This run uses the ASAP7 PDK with modified .lib files. The gates' delay, capacitance and power values were changed, so the results differ from those of the original ASAP7. The other PDK files (.lef, .gds, wire RC) are unchanged.

[config.mk]
export PLATFORM = asap7
export DESIGN_NAME = shake_block_loader
export DESIGN_NICKNAME = d
export VERILOG_FILES = /design/src/rtl/shake_pkg.sv /design/src/rtl/shake_word_mask.sv /design/src/rtl/shake_block_loader.sv
export SDC_FILE = /design/constraint.sdc
export NUM_CORES = 2
export LEC_CHECK = 0
export BUFFER_PORTS_ARGS = -buffer_cell BUFx2_ASAP7_75t_R
export CORE_ASPECT_RATIO = 1.4
export CORE_MARGIN = 2
export CORE_UTILIZATION = 40
export CORNER = WC
export CTS_CLUSTER_DIAMETER = 10
export DETAILED_ROUTE_END_ITERATION = 8
export GPL_TIMING_DRIVEN = 0
export PLACE_DENSITY = 0.62
export SETUP_SLACK_MARGIN = 5.0
export SYNTH_ARGS = -nofsm -noshare
export SYNTH_HDL_FRONTEND = slang
export SYNTH_SLANG_ARGS = --single-unit
export WC_NLDM_LIB_FILES = /design/modified/asap7sc7p5t_AO_RVT_SS_nldm_211120.lib /design/modified/asap7sc7p5t_INVBUF_RVT_SS_nldm_220122.lib /design/modified/asap7sc7p5t_OA_RVT_SS_nldm_211120.lib /design/modified/asap7sc7p5t_SIMPLE_RVT_SS_nldm_211120.lib /design/modified/asap7sc7p5t_SEQ_RVT_SS_nldm_220123.lib
[constraint.sdc]
# times in ps, capacitances in fF
create_clock -name clk -period 990 [get_ports clk]
set_clock_uncertainty 10 [all_clocks]
set_input_delay 99 -clock clk [delete_from_list [all_inputs] [get_ports clk]]
set_output_delay 99 -clock clk [all_outputs]
set_load 1 [all_outputs]
[src/rtl/shake_pkg.sv]
// Shared SHAKE types and constants: modes, rates, padding bytes and loader states.
package shake_pkg;

   typedef enum logic {SHAKE128 = 1'b0, SHAKE256 = 1'b1} mode_t;

   typedef enum logic [1:0] {
      IDLE = 2'd0,
      LOAD = 2'd1,
      PAD  = 2'd2,
      HOLD = 2'd3
   } state_t;

   localparam int RATE128_BYTES = 168;
   localparam int RATE256_BYTES = 136;

   localparam logic [7:0] DOMAIN_PAD = 8'h1F;
   localparam logic [7:0] FINAL_PAD  = 8'h80;

   function automatic int rate_of(input mode_t m);
      return (m == SHAKE256) ? RATE256_BYTES : RATE128_BYTES;
   endfunction

endpackage

[src/rtl/shake_word_mask.sv]
// Keeps the first taken_i bytes of a message word, zeroes the rest and optionally
// places the SHAKE domain byte directly after the last kept byte.
module shake_word_mask
   import shake_pkg::*;
#(
   parameter int WORD_W = 64,
   parameter int TK_W   = $clog2(WORD_W / 8) + 1
) (
   input  logic [WORD_W-1:0] word_i,
   input  logic [TK_W-1:0]   taken_i,
   input  logic              pad_i,
   output logic [WORD_W-1:0] word_o
);

   localparam int BPW = WORD_W / 8;

   // Per-byte select between message data, domain pad and zero
   always_comb begin
      word_o = '0;
      for (int b = 0; b < BPW; b++) begin
         if (b < int'(taken_i)) begin
            word_o[8*b +: 8] = word_i[8*b +: 8];
         end else if (pad_i && (b == int'(taken_i))) begin
            word_o[8*b +: 8] = DOMAIN_PAD;
         end else begin
            word_o[8*b +: 8] = 8'h00;
         end
      end
   end

endmodule

[src/rtl/shake_block_loader.sv]
// Packs a length-prefixed word stream into padded SHAKE128/SHAKE256 rate blocks
// and presents each block to the absorb stage over a valid/ready handshake.
module shake_block_loader
   import shake_pkg::*;
#(
   parameter int WORD_W         = 64,
   parameter int LEN_W          = 32,
   parameter int MAX_RATE_BYTES = 168
) (
   input  logic                        clk,
   input  logic                        rst,
   input  logic                        in_valid,
   output logic                        in_ready,
   input  logic [WORD_W-1:0]           in_data,
   output logic                        blk_valid,
   input  logic                        blk_ready,
   output logic [MAX_RATE_BYTES*8-1:0] blk_data,
   output logic                        blk_last,
   output logic                        blk_mode,
   output logic                        busy
);

   localparam int BPW       = WORD_W / 8;
   localparam int TK_W      = $clog2(BPW) + 1;
   localparam int MAX_WORDS = MAX_RATE_BYTES / BPW;
   localparam int WIDX_W    = $clog2(MAX_WORDS) + 1;
   localparam int POS_W     = $clog2(MAX_RATE_BYTES);

   if (WORD_W < LEN_W + 1) begin : g_chk_hdr
      $error("shake_block_loader: header (LEN_W+1 bits) must fit in one WORD_W word");
   end
   if ((WORD_W != 8) && (WORD_W != 16) && (WORD_W != 32) && (WORD_W != 64)) begin : g_chk_word
      $error("shake_block_loader: WORD_W must be 8, 16, 32 or 64");
   end
   if (MAX_RATE_BYTES < RATE128_BYTES) begin : g_chk_rate
      $error("shake_block_loader: MAX_RATE_BYTES must hold a SHAKE128 block");
   end

   state_t                      state_q;
   mode_t                       mode_q;
   logic [LEN_W-1:0]            rem_q;
   logic [WIDX_W-1:0]           widx_q;
   logic                        pad_pending_q;
   logic [POS_W-1:0]            pad_pos_q;
   logic [MAX_RATE_BYTES*8-1:0] block_q;
   logic                        blk_valid_q;
   logic                        blk_last_q;

   logic [WIDX_W-1:0]           rate_words;
   logic [POS_W-1:0]            last_pos;
   logic [TK_W-1:0]             taken_d;
   logic [LEN_W-1:0]            rem_d;
   logic [WIDX_W-1:0]           widx_d;
   logic                        partial_d;
   logic [POS_W-1:0]            boundary_pos_d;
   logic [MAX_RATE_BYTES*8-1:0] pad_blk_d;
   logic [WORD_W-1:0]           masked_word;

   shake_word_mask #(
      .WORD_W (WORD_W),
      .TK_W   (TK_W)
   ) u_mask (
      .word_i  (in_data),
      .taken_i (taken_d),
      .pad_i   (partial_d),
      .word_o  (masked_word)
   );

   // Rate geometry, per-word bookkeeping and the padded version of the current block
   always_comb begin
      if (mode_q == SHAKE256) begin
         rate_words = WIDX_W'(RATE256_BYTES / BPW);
         last_pos   = POS_W'(RATE256_BYTES - 1);
      end else begin
         rate_words = WIDX_W'(RATE128_BYTES / BPW);
         last_pos   = POS_W'(RATE128_BYTES - 1);
      end

      if (rem_q < LEN_W'(BPW)) begin
         taken_d = TK_W'(rem_q);
      end else begin
         taken_d = TK_W'(BPW);
      end
      rem_d     = rem_q - LEN_W'(taken_d);
      widx_d    = widx_q + WIDX_W'(1);
      partial_d = (rem_d == '0) && (taken_d != TK_W'(BPW));

      // A message filling the block exactly defers its domain byte to the next block
      if (widx_d == rate_words) begin
         boundary_pos_d = '0;
      end else begin
         boundary_pos_d = POS_W'(int'(widx_d) * BPW);
      end

      pad_blk_d = block_q;
      if (pad_pending_q) begin
         pad_blk_d[int'(pad_pos_q)*8 +: 8] = block_q[int'(pad_pos_q)*8 +: 8] | DOMAIN_PAD;
      end else begin
         pad_blk_d = block_q;
      end
      pad_blk_d[int'(last_pos)*8 +: 8] = pad_blk_d[int'(last_pos)*8 +: 8] | FINAL_PAD;
   end

   assign in_ready = !rst && ((state_q == IDLE) ||
                              ((state_q == LOAD) && (rem_q != '0) && (widx_q < rate_words)));

   // Loader FSM with block register and registered handshake outputs
   always_ff @(posedge clk) begin
      if (rst) begin
         state_q       <= IDLE;
         mode_q        <= SHAKE128;
         rem_q         <= '0;
         widx_q        <= '0;
         pad_pending_q <= 1'b0;
         pad_pos_q     <= '0;
         block_q       <= '0;
         blk_valid_q   <= 1'b0;
         blk_last_q    <= 1'b0;
      end else begin
         case (state_q)
            IDLE: begin
               if (in_valid) begin
                  rem_q     <= in_data[LEN_W-1:0];
                  mode_q    <= mode_t'(in_data[LEN_W]);
                  widx_q    <= '0;
                  block_q   <= '0;
                  pad_pos_q <= '0;
                  if (in_data[LEN_W-1:0] == '0) begin
                     pad_pending_q <= 1'b1;
                     state_q       <= PAD;
                  end else begin
                     pad_pending_q <= 1'b0;
                     state_q       <= LOAD;
                  end
               end
            end
            LOAD: begin
               if (in_valid && in_ready) begin
                  block_q[int'(widx_q)*WORD_W +: WORD_W] <= masked_word;
                  rem_q  <= rem_d;
                  widx_q <= widx_d;
                  if ((rem_d == '0) && !partial_d) begin
                     pad_pending_q <= 1'b1;
                     pad_pos_q     <= boundary_pos_d;
                  end
                  // A partial last word always needs the PAD cycle for its final byte
                  if (partial_d) begin
                     state_q <= PAD;
                  end else if (widx_d == rate_words) begin
                     state_q     <= HOLD;
                     blk_valid_q <= 1'b1;
                     blk_last_q  <= 1'b0;
                  end else if (rem_d == '0) begin
                     state_q <= PAD;
                  end
               end
            end
            PAD: begin
               block_q       <= pad_blk_d;
               pad_pending_q <= 1'b0;
               state_q       <= HOLD;
               blk_valid_q   <= 1'b1;
               blk_last_q    <= 1'b1;
            end
            HOLD: begin
               if (blk_ready) begin
                  blk_valid_q <= 1'b0;
                  blk_last_q  <= 1'b0;
                  if (blk_last_q) begin
                     state_q <= IDLE;
                  end else if (rem_q != '0) begin
                     state_q <= LOAD;
                     widx_q  <= '0;
                     block_q <= '0;
                  end else begin
                     state_q <= PAD;
                     block_q <= '0;
                  end
               end
            end
            default: begin
               state_q     <= IDLE;
               blk_valid_q <= 1'b0;
               blk_last_q  <= 1'b0;
            end
         endcase
      end
   end

   assign blk_valid = blk_valid_q;
   assign blk_last  = blk_last_q;
   assign blk_mode  = mode_q;
   assign blk_data  = block_q;
   assign busy      = (state_q != IDLE);

endmodule

[asap7_excerpts/config.mk]
# From asap7/config.mk (excerpt)
# The design's config.mk overrides what is set with ?=.
export DONT_USE_CELLS          = *x1p*_ASAP7* *xp*_ASAP7*
export DONT_USE_CELLS          += SDF* ICG*
export MIN_ROUTING_LAYER       ?= M2
export MIN_CLK_ROUTING_LAYER   ?= M4
export MAX_ROUTING_LAYER       ?= M7
[asap7_excerpts/tech.lef]
# From asap7/lef/asap7_tech_1x_201209.lef (excerpt)
LAYER M2
  TYPE ROUTING ;
  DIRECTION HORIZONTAL ;
  WIDTH 0.018 ;
  PITCH 0.045 0.036 ;
END M2
LAYER M3
  TYPE ROUTING ;
  DIRECTION VERTICAL ;
  PITCH 0.036 ;
  WIDTH 0.018 ;
END M3
LAYER M4
  TYPE ROUTING ;
  DIRECTION HORIZONTAL ;
  PITCH 0.048 ;
  WIDTH 0.024 ;
END M4
LAYER M5
  TYPE ROUTING ;
  DIRECTION VERTICAL ;
  PITCH 0.048 ;
  WIDTH 0.024 ;
END M5
LAYER M6
  TYPE ROUTING ;
  DIRECTION HORIZONTAL ;
  PITCH 0.064 ;
  WIDTH 0.032 ;
END M6
LAYER M7
  TYPE ROUTING ;
  DIRECTION VERTICAL ;
  PITCH 0.064 ;
  WIDTH 0.032 ;
  TYPE ROUTING ;
  DIRECTION VERTICAL ;
END M7
# From asap7/lef/asap7sc7p5t_28_R_1x_220121a.lef (excerpt)
SITE asap7sc7p5t
  CLASS CORE ;
  SIZE 0.054 BY 0.270 ;
END asap7sc7p5t
[asap7_excerpts/setRC.tcl]
# From asap7/setRC.tcl (excerpt)
# Resistance in kohm and capacitance in fF, per um of wire. Final timing uses extracted values instead.
set_layer_rc -layer M2 -resistance 4.62311E-02 -capacitance 1.84542E-01
set_layer_rc -layer M3 -resistance 3.63251E-02 -capacitance 1.53955E-01
set_layer_rc -layer M4 -resistance 2.03083E-02 -capacitance 1.89434E-01
set_layer_rc -layer M5 -resistance 1.93005E-02 -capacitance 1.71593E-01
set_layer_rc -layer M6 -resistance 1.18619E-02 -capacitance 1.76146E-01
set_layer_rc -layer M7 -resistance 1.25311E-02 -capacitance 1.47030E-01
set_wire_rc -signal -resistance 3.23151E-02 -capacitance 1.73323E-01
set_wire_rc -clock -resistance 5.13971E-02 -capacitance 1.44549E-01
[asap7_excerpts/modified/cells.lib]
/* modified .lib: these are not the original PDK's values */
/* Excerpt of the modified library that the flow read. Cells: for some kinds of gate, the type with
   the most total area after synthesis. Some cells of the worst setup path after synthesis are
   included. Delay tables are given for some arcs of that path, cut to the rows and columns near its
   slews and loads. Where several tables fit an arc's edges, the slowest sets its delay; tables that
   set no delay on this path are left out. The other tables are samples, cut to their first index
   points. Units and nominal conditions, the same in each file, are given once. Other cells,
   attributes and tables are omitted. */
/* /design/modified/asap7sc7p5t_AO_RVT_SS_nldm_211120.lib (modified) */
library (asap7sc7p5t_AO_RVT_SS_nldm_211120) {
  delay_model : table_lookup;
  capacitive_load_unit (1,ff);
  leakage_power_unit : "1pW";
  time_unit : "1ps";
  voltage_unit : "1V";
  input_threshold_pct_fall : 50;
  input_threshold_pct_rise : 50;
  nom_voltage : 0.63;
  output_threshold_pct_fall : 50;
  output_threshold_pct_rise : 50;
  slew_lower_threshold_pct_fall : 10;
  slew_lower_threshold_pct_rise : 10;
  slew_upper_threshold_pct_fall : 90;
  slew_upper_threshold_pct_rise : 90;
  lu_table_template (delay_template_7x7_x1) {
    variable_1 : input_net_transition;
    variable_2 : total_output_net_capacitance;
  }
  cell (AO21x1_ASAP7_75t_R) {
    area : 0.08748;
    leakage_power () {
      value : 3605.99;
    }
    pin (Y) {
      direction : output;
      function : "(A1 * A2) + (B)";
      timing () {
        related_pin : "A1";
        timing_sense : positive_unate;
        timing_type : combinational;
        cell_rise (delay_template_7x7_x1) {
          index_1 ("5, 10, 20");
          index_2 ("0.72, 1.44");
          values ( \
            "27.7194, 33.6178", \
            "29.1378, 35.0398", \
            "31.8814, 37.7448" \
          );
        }
      }
    }
    pin (A1) {
      direction : input;
      capacitance : 0.627697;
    }
    pin (A2) {
      direction : input;
      capacitance : 0.644467;
    }
    pin (B) {
      direction : input;
      capacitance : 0.645552;
    }
  }
}
/* /design/modified/asap7sc7p5t_INVBUF_RVT_SS_nldm_220122.lib (modified) */
library (asap7sc7p5t_INVBUF_RVT_SS_nldm_211120) {
  lu_table_template (delay_template_7x7_x1) {
    variable_1 : input_net_transition;
    variable_2 : total_output_net_capacitance;
  }
  cell (BUFx2_ASAP7_75t_R) {
    area : 0.0729;
    leakage_power () {
      value : 5167.37;
    }
    pin (Y) {
      direction : output;
      function : "A";
    }
    pin (A) {
      direction : input;
      capacitance : 0.501435;
    }
  }
  cell (BUFx3_ASAP7_75t_R) {
    area : 0.08748;
    pin (Y) {
      direction : output;
      function : "A";
      timing () {
        related_pin : "A";
        timing_sense : positive_unate;
        timing_type : combinational;
        cell_rise (delay_template_7x7_x1) {
          index_1 ("20, 40, 80");
          index_2 ("1.44, 2.88");
          values ( \
            "29.0431, 33.0385", \
            "36.218, 40.2594", \
            "46.5989, 50.807" \
          );
        }
      }
    }
    pin (A) {
      direction : input;
      capacitance : 0.58183;
    }
  }
  cell (INVx1_ASAP7_75t_R) {
    area : 0.04374;
    leakage_power () {
      value : 1619.39;
    }
    pin (Y) {
      direction : output;
      function : "!A";
      timing () {
        related_pin : "A";
        timing_sense : negative_unate;
        timing_type : combinational;
        cell_rise (delay_template_7x7_x1) {
          index_1 ("5, 10");
          index_2 ("0.72, 1.44, 2.88");
          values ( \
            "12.0226, 17.6942, 28.8932", \
            "14.1637, 19.8744, 31.0862" \
          );
        }
      }
    }
    pin (A) {
      direction : input;
      capacitance : 0.665581;
    }
  }
}
/* /design/modified/asap7sc7p5t_OA_RVT_SS_nldm_211120.lib (modified) */
library (asap7sc7p5t_OA_RVT_SS_nldm_211120) {
  lu_table_template (delay_template_7x7_x1) {
    variable_1 : input_net_transition;
    variable_2 : total_output_net_capacitance;
  }
  power_lut_template (power_template_7x7_x1) {
    variable_1 : input_transition_time;
    variable_2 : total_output_net_capacitance;
  }
  cell (OA31x2_ASAP7_75t_R) {
    area : 0.2187;
    pin (Y) {
      direction : output;
      function : "(A1 * B1) + (A2 * B1) + (A3 * B1)";
      timing () {
        related_pin : "A3";
        timing_sense : positive_unate;
        timing_type : combinational;
        cell_fall (delay_template_7x7_x1) {
          index_1 ("40, 80");
          index_2 ("1.44, 2.88, 5.76, 11.52");
          values ( \
            "65.0178, 72.7218, 85.348, 107.184", \
            "76.3966, 84.4732, 97.6211, 119.827" \
          );
        }
      }
    }
    pin (A1) {
      direction : input;
      capacitance : 0.755458;
    }
    pin (A2) {
      direction : input;
      capacitance : 0.759376;
    }
    pin (A3) {
      direction : input;
      capacitance : 0.923763;
    }
    pin (B1) {
      direction : input;
      capacitance : 0.428865;
    }
  }
  cell (OAI22x1_ASAP7_75t_R) {
    area : 0.1458;
    leakage_power () {
      value : 3878.7;
    }
    pin (Y) {
      direction : output;
      function : "(!A1 * !A2) + (!B1 * !B2)";
      internal_power () {
        related_pin : "B2";
        when : "(!A1 * A2 * !B1)";
        rise_power (power_template_7x7_x1) {
          index_1 ("5, 10");
          index_2 ("0.72, 1.44, 2.88");
          values ( \
            "0.243043, 0.243813, 0.244499", \
            "0.24008, 0.240473, 0.242144" \
          );
        }
      }
    }
    pin (A1) {
      direction : input;
      capacitance : 0.907463;
    }
    pin (A2) {
      direction : input;
      capacitance : 1.03481;
    }
    pin (B1) {
      direction : input;
      capacitance : 0.82816;
    }
    pin (B2) {
      direction : input;
      capacitance : 0.955392;
    }
  }
}
/* /design/modified/asap7sc7p5t_SIMPLE_RVT_SS_nldm_211120.lib (modified) */
library (asap7sc7p5t_SIMPLE_RVT_SS_nldm_211120) {
  lu_table_template (delay_template_7x7_x1) {
    variable_1 : input_net_transition;
    variable_2 : total_output_net_capacitance;
  }
  power_lut_template (power_template_7x7_x1) {
    variable_1 : input_transition_time;
    variable_2 : total_output_net_capacitance;
  }
  cell (AND2x2_ASAP7_75t_R) {
    area : 0.08748;
    leakage_power () {
      value : 5736.49;
    }
    pin (Y) {
      direction : output;
      function : "(A * B)";
      internal_power () {
        related_pin : "B";
        rise_power (power_template_7x7_x1) {
          index_1 ("5, 10, 20");
          index_2 ("1.44, 2.88");
          values ( \
            "0.123575, 0.128959", \
            "0.122063, 0.127091", \
            "0.118903, 0.12356" \
          );
        }
      }
    }
    pin (A) {
      direction : input;
      capacitance : 0.54147;
    }
    pin (B) {
      direction : input;
      capacitance : 0.593369;
    }
  }
  cell (AND4x1_ASAP7_75t_R) {
    area : 0.10206;
    pin (Y) {
      direction : output;
      function : "(A * B * C * D)";
      timing () {
        related_pin : "C";
        timing_sense : positive_unate;
        timing_type : combinational;
        cell_rise (delay_template_7x7_x1) {
          index_1 ("40, 80");
          index_2 ("0.72, 1.44, 2.88");
          values ( \
            "51.3519, 58.0303, 69.2956", \
            "58.2783, 65.1423, 76.7101" \
          );
        }
      }
    }
    pin (A) {
      direction : input;
      capacitance : 0.669204;
    }
    pin (B) {
      direction : input;
      capacitance : 0.618239;
    }
    pin (C) {
      direction : input;
      capacitance : 0.613844;
    }
    pin (D) {
      direction : input;
      capacitance : 0.637042;
    }
  }
  cell (NAND2x1_ASAP7_75t_R) {
    area : 0.08748;
    leakage_power () {
      value : 2549.75;
    }
    pin (Y) {
      direction : output;
      function : "(!A) + (!B)";
    }
    pin (A) {
      direction : input;
      capacitance : 0.850907;
    }
    pin (B) {
      direction : input;
      capacitance : 0.850488;
    }
  }
  cell (NAND3x2_ASAP7_75t_R) {
    area : 0.2916;
    pin (Y) {
      direction : output;
      function : "(!A) + (!B) + (!C)";
      timing () {
        related_pin : "A";
        timing_sense : negative_unate;
        timing_type : combinational;
        cell_fall (delay_template_7x7_x1) {
          index_1 ("10, 20, 40, 80");
          index_2 ("5.76, 11.52");
          values ( \
            "23.8115, 37.7359", \
            "27.2655, 41.3753", \
            "34.3226, 48.5341", \
            "44.3055, 62.08" \
          );
        }
      }
    }
    pin (A) {
      direction : input;
      capacitance : 2.26986;
    }
    pin (B) {
      direction : input;
      capacitance : 2.21653;
    }
    pin (C) {
      direction : input;
      capacitance : 2.02977;
    }
  }
  cell (NOR2x1_ASAP7_75t_R) {
    area : 0.08748;
    leakage_power () {
      value : 3394.85;
    }
    pin (Y) {
      direction : output;
      function : "(!A * !B)";
    }
    pin (A) {
      direction : input;
      capacitance : 0.752164;
    }
    pin (B) {
      direction : input;
      capacitance : 0.764523;
    }
  }
  cell (NOR2x2_ASAP7_75t_R) {
    area : 0.1458;
    pin (Y) {
      direction : output;
      function : "(!A * !B)";
      timing () {
        related_pin : "B";
        timing_sense : negative_unate;
        timing_type : combinational;
        cell_rise (delay_template_7x7_x1) {
          index_1 ("40, 80");
          index_2 ("1.44, 2.88, 5.76, 11.52");
          values ( \
            "29.8695, 38.9906, 53.4887, 80.1661", \
            "36.9524, 49.2234, 68.6979, 98.5447" \
          );
        }
      }
    }
    pin (A) {
      direction : input;
      capacitance : 1.4481;
    }
    pin (B) {
      direction : input;
      capacitance : 1.54178;
    }
  }
  cell (OR2x2_ASAP7_75t_R) {
    area : 0.08748;
    leakage_power () {
      value : 4499.66;
    }
    pin (Y) {
      direction : output;
      function : "(A) + (B)";
    }
    pin (A) {
      direction : input;
      capacitance : 0.421;
    }
    pin (B) {
      direction : input;
      capacitance : 0.433271;
    }
  }
  cell (OR4x1_ASAP7_75t_R) {
    area : 0.10206;
    pin (Y) {
      direction : output;
      function : "(A) + (B) + (C) + (D)";
      timing () {
        related_pin : "D";
        timing_sense : positive_unate;
        timing_type : combinational;
        cell_fall (delay_template_7x7_x1) {
          index_1 ("40, 80, 160");
          index_2 ("0.72, 1.44, 2.88");
          values ( \
            "90.5642, 99.6726, 114.198", \
            "98.4584, 107.683, 122.261", \
            "108.322, 118.014, 133.245" \
          );
        }
      }
    }
    pin (A) {
      direction : input;
      capacitance : 0.493049;
    }
    pin (B) {
      direction : input;
      capacitance : 0.453793;
    }
    pin (C) {
      direction : input;
      capacitance : 0.450209;
    }
    pin (D) {
      direction : input;
      capacitance : 0.467202;
    }
  }
  cell (XNOR2x1_ASAP7_75t_R) {
    area : 0.17496;
    pin (Y) {
      direction : output;
      function : "(A * B) + (!A * !B)";
      timing () {
        related_pin : "B";
        timing_sense : positive_unate;
        timing_type : combinational;
        when : "A";
        cell_fall (delay_template_7x7_x1) {
          index_1 ("20, 40, 80");
          index_2 ("0.72, 1.44");
          values ( \
            "42.1721, 47.2862", \
            "51.2391, 56.3056", \
            "64.1362, 69.331" \
          );
        }
      }
    }
    pin (A) {
      direction : input;
      capacitance : 1.68565;
    }
    pin (B) {
      direction : input;
      capacitance : 1.69632;
    }
  }
  cell (XNOR2x2_ASAP7_75t_R) {
    area : 0.16038;
    leakage_power () {
      value : 6395.92;
    }
    pin (Y) {
      direction : output;
      function : "(A * B) + (!A * !B)";
    }
    pin (A) {
      direction : input;
      capacitance : 1.09165;
    }
    pin (B) {
      direction : input;
      capacitance : 1.03914;
    }
  }
}
/* /design/modified/asap7sc7p5t_SEQ_RVT_SS_nldm_220123.lib (modified) */
library (asap7sc7p5t_SEQ_RVT_SS_nldm_220123) {
  lu_table_template (delay_template_7x7) {
    variable_1 : input_net_transition;
    variable_2 : total_output_net_capacitance;
  }
  power_lut_template (passive_power_template_7x1) {
    variable_1 : input_transition_time;
  }
  cell (DFFHQNx1_ASAP7_75t_R) {
    area : 0.2916;
    leakage_power () {
      value : 7146.5;
    }
    pin (QN) {
      direction : output;
      function : "IQN";
      timing () {
        related_pin : "CLK";
        timing_sense : non_unate;
        timing_type : rising_edge;
        cell_rise (delay_template_7x7) {
          index_1 ("5, 10, 20");
          index_2 ("2.88, 5.76");
          values ( \
            "79.2517, 98.0406", \
            "80.8605, 99.6462", \
            "84.1273, 102.92" \
          );
        }
      }
    }
    pin (CLK) {
      direction : input;
      capacitance : 0.464504;
      internal_power () {
        when : "(!D * !QN)";
        fall_power (passive_power_template_7x1) {
          index_1 ("5, 10, 20");
          values ( \
            "0.320424, 0.318931, 0.316022" \
          );
        }
      }
    }
    pin (D) {
      direction : input;
      capacitance : 0.545715;
    }
    ff (IQN,IQNN) {
      clocked_on : "CLK";
      next_state : "!D";
    }
  }
}
The following results are with the modified .lib, not the original.
**Word-level counts from Yosys, hierarchy flattened**

Cells that the tools add are included.

- Add/subtract/negate cells: 5
- Muxes and demuxes: 66
- Eq/ne operators: 21
- Shifts and indexed selects: 8
- Reductions and logical operators: 35
- Magnitude comparators: 10

Operator list:

| kind | number |
|---|---|
| 1344-bit two-way mux | 5 |
| 1344-bit one-hot mux with 4 select lines | 1 |
| 1344-bit bitwise mux | 3 |
| 8-bit by 33-bit variable shift with 1344-bit output, first input constant | 2 |
| 8-bit by 33-bit variable part select with 1344-bit output | 2 |
| 64-bit by 33-bit variable shift with 1344-bit output, first input constant | 1 |
| 1344-bit by 12-bit variable part select with 7-bit output | 1 |
| 1344-bit by 12-bit variable part select with 8-bit output | 1 |
| 64-bit by 33-bit variable part select with 1344-bit output | 1 |
| 8-bit two-way mux | 12 |
| 11-bit negator with 33-bit output | 2 |
| 32-bit logical NOT | 2 |
| 32-bit two-way mux | 2 |
| 32-bit one-hot mux with 2 select lines | 1 |
| 5-bit two-way mux | 8 |
| 6-bit two-way mux | 6 |
| 12-bit negator with 33-bit output | 1 |
| 32-bit by 4-bit < comparator with 1-bit output, second input constant | 1 |
| 32-bit nonzero test | 1 |
| 32-bit by 4-bit subtractor with 32-bit output | 1 |
| 2-bit two-way mux | 9 |
| 6-bit one-hot mux with 3 select lines | 1 |
| 4-bit == test, first input constant | 4 |
| 3-bit by 4-bit < comparator with 1-bit output, first input constant | 4 |
| 31 further kinds | 73 |

- Word-level logic and storage cells: 154
- Flip-flop bits (word level): 1,396
- Output and inout bits: 1,349

**Logic depth before layout (Yosys ltp)**

- Depth after elaboration: 12
- Mapped depth: 14
- Mapped depth without buffers: 9

**Hierarchy**

Synthesis repeated with hierarchy kept, for this count alone.

- Cell total of the unflattened synthesis: 7,276
- Area, all modules: 932.216 µm²

By module, submodules not included:

| module | area an instance (µm²) | instances | seq. area each (µm²) | cells an instance |
|---|---|---|---|---|
| shake_block_loader | 921.398 | 1 | 406.199 | 7,163 |
| shake_word_mask | 10.818 | 1 | 0.000 | 113 |

**Worst setup path before layout**

OpenSTA, ideal clock, no wires.

- Path kind: flip-flop to flip-flop
- From: register rem_q[10]
- To: register pad_pending_q
- Setup slack: 135.7 ps
- Period minus slack after synthesis: 854.3 ps
- Cell stages (with the launch flop): 12
- Data arrival time: 819.8 ps
- Library setup time: 24.6 ps
- Buffers on the path: 2
- Cell sequence: DFFHQNx1 AND4x1 BUFx6f NAND3x2 OR4x1 XNOR2x1 OR5x1 OR5x1 OA31x2 NOR2x2 OA211x2 BUFx3

- Word-level cells in the longest chain between the ends: 9
- Elaborated cells between the ends (all ways): 17
- Classes of those cells: 1 x add/sub; 1 x order compare; 3 x eq/ne; 1 x mux; 11 x reduce/logical

RTL lines:

| element | RTL line | source |
|---|---|---|
| start: declaration | shake_block_loader.sv:41 | `logic [LEN_W-1:0] rem_q;` |
| start signal: assignment | shake_block_loader.sv:123 | `rem_q <= in_data[LEN_W-1:0];` |
| start signal: assignment | shake_block_loader.sv:140 | `rem_q <= rem_d;` |
| 32-bit by 4-bit < comparator with 1-bit output | shake_block_loader.sv:79 | `if (rem_q < LEN_W'(BPW)) begin` |
| 4-bit two-way mux | shake_block_loader.sv:79 |  |
| 32-bit by 4-bit subtractor with 32-bit output | shake_block_loader.sv:84 | `rem_d = rem_q - LEN_W'(taken_d);` |
| 32-bit logical NOT | shake_block_loader.sv:86, shake_block_loader.sv:142 |  |
| 1-bit logical AND | shake_block_loader.sv:86 | `partial_d = (rem_d == '0) && (taken_d != TK_W'(BPW));` |
| 1-bit logical NOT | shake_block_loader.sv:142 | `if ((rem_d == '0) && !partial_d) begin` |
| 1-bit logical AND | shake_block_loader.sv:142 |  |
| 2-bit by 1-bit inequality test with 1-bit output (no line) | n/a |  |
| 4-bit AND reduction (no line) (*) | n/a |  |
| end signal: assignment | shake_block_loader.sv:132 | `pad_pending_q <= 1'b0;` |
| end signal: assignment | shake_block_loader.sv:143 | `pad_pending_q <= 1'b1;` |
| end signal: assignment | shake_block_loader.sv:160 | `pad_pending_q <= 1'b0;` |
| end: declaration | shake_block_loader.sv:43 | `logic pad_pending_q;` |

Mark *: on every way between the ends. The rest lies on a longest branch, timed or not.
A chain may end at the register's enable or synchronous reset.

**Worst setup path after layout**

- From: register rem_q[3]
- To: register block_q[490] (netlist: blk_data[490])

- Word-level cells in the longest chain between the ends: 12
- Elaborated cells between the ends (all ways): 58
- Classes of those cells: 1 x add/sub; 9 x order compare; 9 x eq/ne; 1 x shift; 20 x mux; 18 x reduce/logical

RTL lines:

| element | RTL line | source |
|---|---|---|
| 32-bit by 4-bit < comparator with 1-bit output | shake_block_loader.sv:79 |  |
| 4-bit two-way mux | shake_block_loader.sv:79 |  |
| 32-bit by 4-bit subtractor with 32-bit output | shake_block_loader.sv:84 |  |
| 32-bit logical NOT | shake_block_loader.sv:86 |  |
| 1-bit logical AND | shake_block_loader.sv:86 |  |
| 1-bit logical AND | shake_word_mask.sv:23 | `end else if (pad_i && (b == int'(taken_i))) begin` |
| 5-bit two-way mux | shake_word_mask.sv:23 |  |
| 8-bit two-way mux | shake_word_mask.sv:21 | `if (b < int'(taken_i)) begin` |
| 64-bit by 33-bit variable part select with 1344-bit output | shake_block_loader.sv:139 | `block_q[int'(widx_q)*WORD_W +: WORD_W] <= masked_word;` |
| 1344-bit bitwise mux | shake_block_loader.sv:139 |  |
| 1344-bit two-way mux | shake_block_loader.sv:138 | `if (in_valid && in_ready) begin` |
| 1344-bit one-hot mux with 4 select lines | shake_block_loader.sv:120 | `case (state_q)` |
| end signal: indexed assignment | shake_block_loader.sv:139 |  |
| end signal: assignment | shake_block_loader.sv:159 | `block_q <= pad_blk_d;` |
| end: declaration | shake_block_loader.sv:45 | `logic [MAX_RATE_BYTES*8-1:0] block_q;` |

Several ways; a longest one is shown, not always the timed one. The select of a mux whose other input is x is not followed.

**Cells and area after synthesis, for the excerpt's cell types**

Instances and area:

| library cell | number | area (µm²) |
|---|---|---|
| DFFHQNx1 | 1,393 | 406.199 |
| OAI22x1 | 1,180 | 172.044 |
| AND2x2 | 1,227 | 107.338 |
| INVx1 | 1,416 | 61.936 |
| BUFx2 | 649 | 47.312 |
| AO21x1 | 157 | 13.734 |
| NAND2x1 | 127 | 11.110 |
| OR2x2 | 125 | 10.935 |
| NOR2x1 | 51 | 4.461 |
| AND4x1 | 37 | 3.776 |
| OR4x1 | 31 | 3.164 |
| BUFx3 | 24 | 2.100 |
| XNOR2x2 | 10 | 1.604 |
| OA31x2 | 2 | 0.437 |
| NAND3x2 | 1 | 0.292 |
| XNOR2x1 | 1 | 0.175 |
| NOR2x2 | 1 | 0.146 |
| other types (24) | 592 | 68.380 |
| total | 7,024 | 915.143 |

**Slew, load and delay along the worst setup path after synthesis**

OpenSTA, ideal clock, no wires.

- Path kind: flip-flop to flip-flop
- Launch clock arrival: 0.0 ps

Arcs:

| library cell | timing arc | edges | slew at the input (ps) | fanout | load capacitance (fF) | cell delay (ps) |
|---|---|---|---|---|---|---|
| DFFHQNx1 | CLK -> QN | rise -> rise | 0.0 | 6 | 4.37 | 87.4 |
| AND4x1 | C -> Y | rise -> rise | 70.1 | 1 | 1.11 | 60.2 |
| BUFx6f | A -> Y | rise -> rise | 30.2 | 8 | 7.64 | 37.9 |
| NAND3x2 | A -> Y | rise -> fall | 26.3 | 10 | 5.81 | 29.6 |
| OR4x1 | D -> Y | fall -> fall | 43.1 | 1 | 1.70 | 102.9 |
| XNOR2x1 | B -> Y | fall -> fall | 46.9 | 2 | 0.93 | 55.0 |
| OR5x1 | D -> Y | fall -> fall | 30.6 | 2 | 0.87 | 109.3 |
| OR5x1 | C -> Y | fall -> fall | 40.1 | 1 | 0.92 | 108.7 |
| OA31x2 | A3 -> Y | fall -> fall | 40.9 | 6 | 3.63 | 76.3 |
| NOR2x2 | B -> Y | fall -> rise | 44.7 | 6 | 4.85 | 50.5 |
| OA211x2 | A2 -> Y | rise -> rise | 68.6 | 1 | 0.58 | 73.6 |
| BUFx3 | A -> Y | rise -> rise | 25.3 | 1 | 0.55 | 28.5 |

- Data arrival time: 819.8 ps
- Data required time: 955.4 ps
- Setup slack: 135.7 ps

The following results are with the modified .lib, not the original.
==> flow_summary.toml <==
[status]
status = "finished, final reports clean"

[sta]
report.final.slew_viol_count = 0
min_period_ps = 989.7
slew_headroom = 0.1772
setup_viol = 0
max_freq_mhz = 1010
final_hold_viol_count = 0
worst_slew_pin_slew_ps = 263.3
rsz0062_at_grt = "yes"
tns_ps = 0
finalCritPeriodShare = 0.9997

[clocking]
tritoncts = "built"
cts_sinks = 1393
cts_inserted_buffers = 81
ctsHoldBuffers = 0
clkTransAtPathRegs_ps = 28
clk_latency_ps = 156
htree_levels = 3
clockBufferDepth = 3
clockRootBuffer = "BUFx16f"

[yosys]
synthTopCellsByArea = "DFFHQNx1 44%, OAI22x1 19%, AND2x2 12%"
syn_nets = 7092
synth_ff_type = "DFFHQNx1"
yosysTopAreaCell = "DFFHQNx1"
yosysUniqueCellTypes = 41
synthArstFlopShare = 0
postSynthAreaPerCell_sq_um = 0.1303
synth_area_sq_um = 915.1
synth-seq-area-share = 0.4439
synthTopCellsByCount = "1416 x INVx1, 1393 x DFFHQNx1, 1227 x AND2x2"
synthCells = 7024
ys_ff_latch = 1393
ys_warn_count = 1
synth_top_area_frac = 0.4439
synthMostInstantiatedCell = "INVx1"

[placement]
dp.final_hpwl_mm = 34.07
dp.cells = 9005
globalplace.congestion = 0.6610
port_buffers = 1415
placed_cell_area_sq_um = 1039

[grt]
grt_util_m3 = 0.3646
m2_usage = 0.3701
grt_usage = 0.1791
grt_start_max_net_pins = 26
grt_overflow = 0
grt_pass1_wl_mm = 54.42
grt_pass1_vias = 64630
grtUsagem4 = 0.09238
busiest_layer = "M2"

[finish]
fillers = 11950
n_antenna_cell = 0
layout-drive-gt1-share = 0.4456
stdcell_area_sq_um = 1090
area_growth_pct = 19.10
fin_nets = 8652
final_cells = 9172

[floorplan]
die-height_microns = 60.60
core_sq_um = 2276
initial_core_util = 0.4020
dieWidth_microns = 44.43
dieArea_sq_um = 2692
io_pins = 1417
rows = 209

[detailed_routing]
wl_m2_mm = 13.65
drt-total-wl_mm = 42.40
drt_drc_violations_left = 0
route.m3.wl_mm = 19.99
dr_total_vias = 77410
avgViaCountPerCell = 8.440
ant_nets = 0
drtIter0Drc = 1680
firstDrtPassIters = 6
route.m4.wl_mm = 6.817
wl_per_cell_microns = 4.623

[worst_setup_path]
cp_max_fo = 10
worstPathArrival_ps = 1104
cp-end-kind = "flip-flop"
required_ps = 1104
crit_type = "flip-flop to flip-flop"
startpoint_type = "flip-flop"

[power_and_ir_drop]
power-per-cell-area_nw_per_um2 = 2701
p_leak_nw = 40160
power_mw = 2.944
peakVddDrop_uv = 2164

[min_path]
hold_class = "input port to flip-flop"

[flow_run]
drv_cap = 0
-- worst paths after layout --
path	endpoint	from	slack, ps	depth (start not counted)
max reg2reg	blk_data[490]	rem_q[3]	0.3	14
max	blk_data[490]	rem_q[3]	0.3	14
min	rem_q[29]	in_data[29]	22	4
min reg2reg	blk_data[196]	blk_data[196]	74	1
-- routing by layer --
metal,part of all wire,vias up
M7,0.00061,-
M6,0.0026,12
M5,0.042,34
M4,0.16,1126
M3,0.47,7075
M2,0.32,43490
M1,-,25670
-- state kept, by name, indices dropped and copies added (netlist names) --
register and flops:
blk_mode 1, blk_last 1, widx_q 6, state_q 2
rem_q 32, blk_data 1344, pad_pos_q 5, blk_valid 1
pad_pending_q 1
-- power by group --
part           switching (mW)  internal, mW
clock                   0.523         0.936
sequential             0.0111         0.944
combinational           0.348         0.142
total                   0.882          2.02
-- cell usage in the layout, fill, tap and decap left out, types with 103 or more instances in the layout --
master	Yosys	routed
BUFx2	649	1974
BUFx3	24	103
DFFHQNx1	1393	1393
OAI22x1	1180	1180
NAND2x1	127	119
AOI21x1	109	109
OR3x1	105	104
AND2x2	1227	1226
INVx1	1416	1416
OR2x2	125	125
AO21x1	157	157
-- area by class of cell --
class,instances,area [sq um],area share
well taps,523,15.25,0.01399
plain buffers,672,52.37,0.04805
clock inverters,34,5.074,0.004655
clock buffers,114,40.28,0.03696
repair buffers,1483,111.4,0.1022
flip-flops and latches,1393,406.2,0.3727
multi-input cells,3534,397.3,0.3645
inverters,1419,62.11,0.05699
-- repair_timing --
item	CTS	global route
endpoints found under the setup margin	646	683
pin swaps	1	2
resized for setup	87	75
hold endpoints to repair	0	0
setup buffers	3	16
-- kinds of logic (layout without fill, tap and decap cells) --
| group | Yosys count | count (layout) | share of synthesized area |
|---|---|---|---|
| buf+inv | 2097 | 3722 | 0.1226 |
| simple gates | 1789 | 1789 | 0.1739 |
| compound gates | 1731 | 1731 | 0.2572 |
| flops | 1393 | 1393 | 0.4439 |
| xor+xnor | 14 | 14 | 0.002469 |
-- stage by stage --
stage / setup WS (ps) / hold WS, ps / utilization
2_1_floorplan: 135.7 / 70.11 / -
3_3_place_gp: -85.23 / 73.13 / 0.4541
3_5_place_dp: -51.97 / 73.23 / 0.4566
4_1_cts: -8.078 / 3.611 / 0.4774
5_1_grt: 1.650 / 10.46 / 0.4788
6_report: 0.2931 / 21.58 / 0.4788
-- critical path, stage by stage, from the launching register on --
cell      delay (ps)
DFFHQNx1          75
BUFx3             56
AND5x2            78
AND4x1            71
AND4x1            76
OR2x2             63
BUFx2             59
AOI21x1           52
BUFx3             50
NAND2x2           54
AOI21x1           68
BUFx6f            56
BUFx2             78
OAI22x1           47
AND2x2            42
Power figures use the tool's default switching activity.
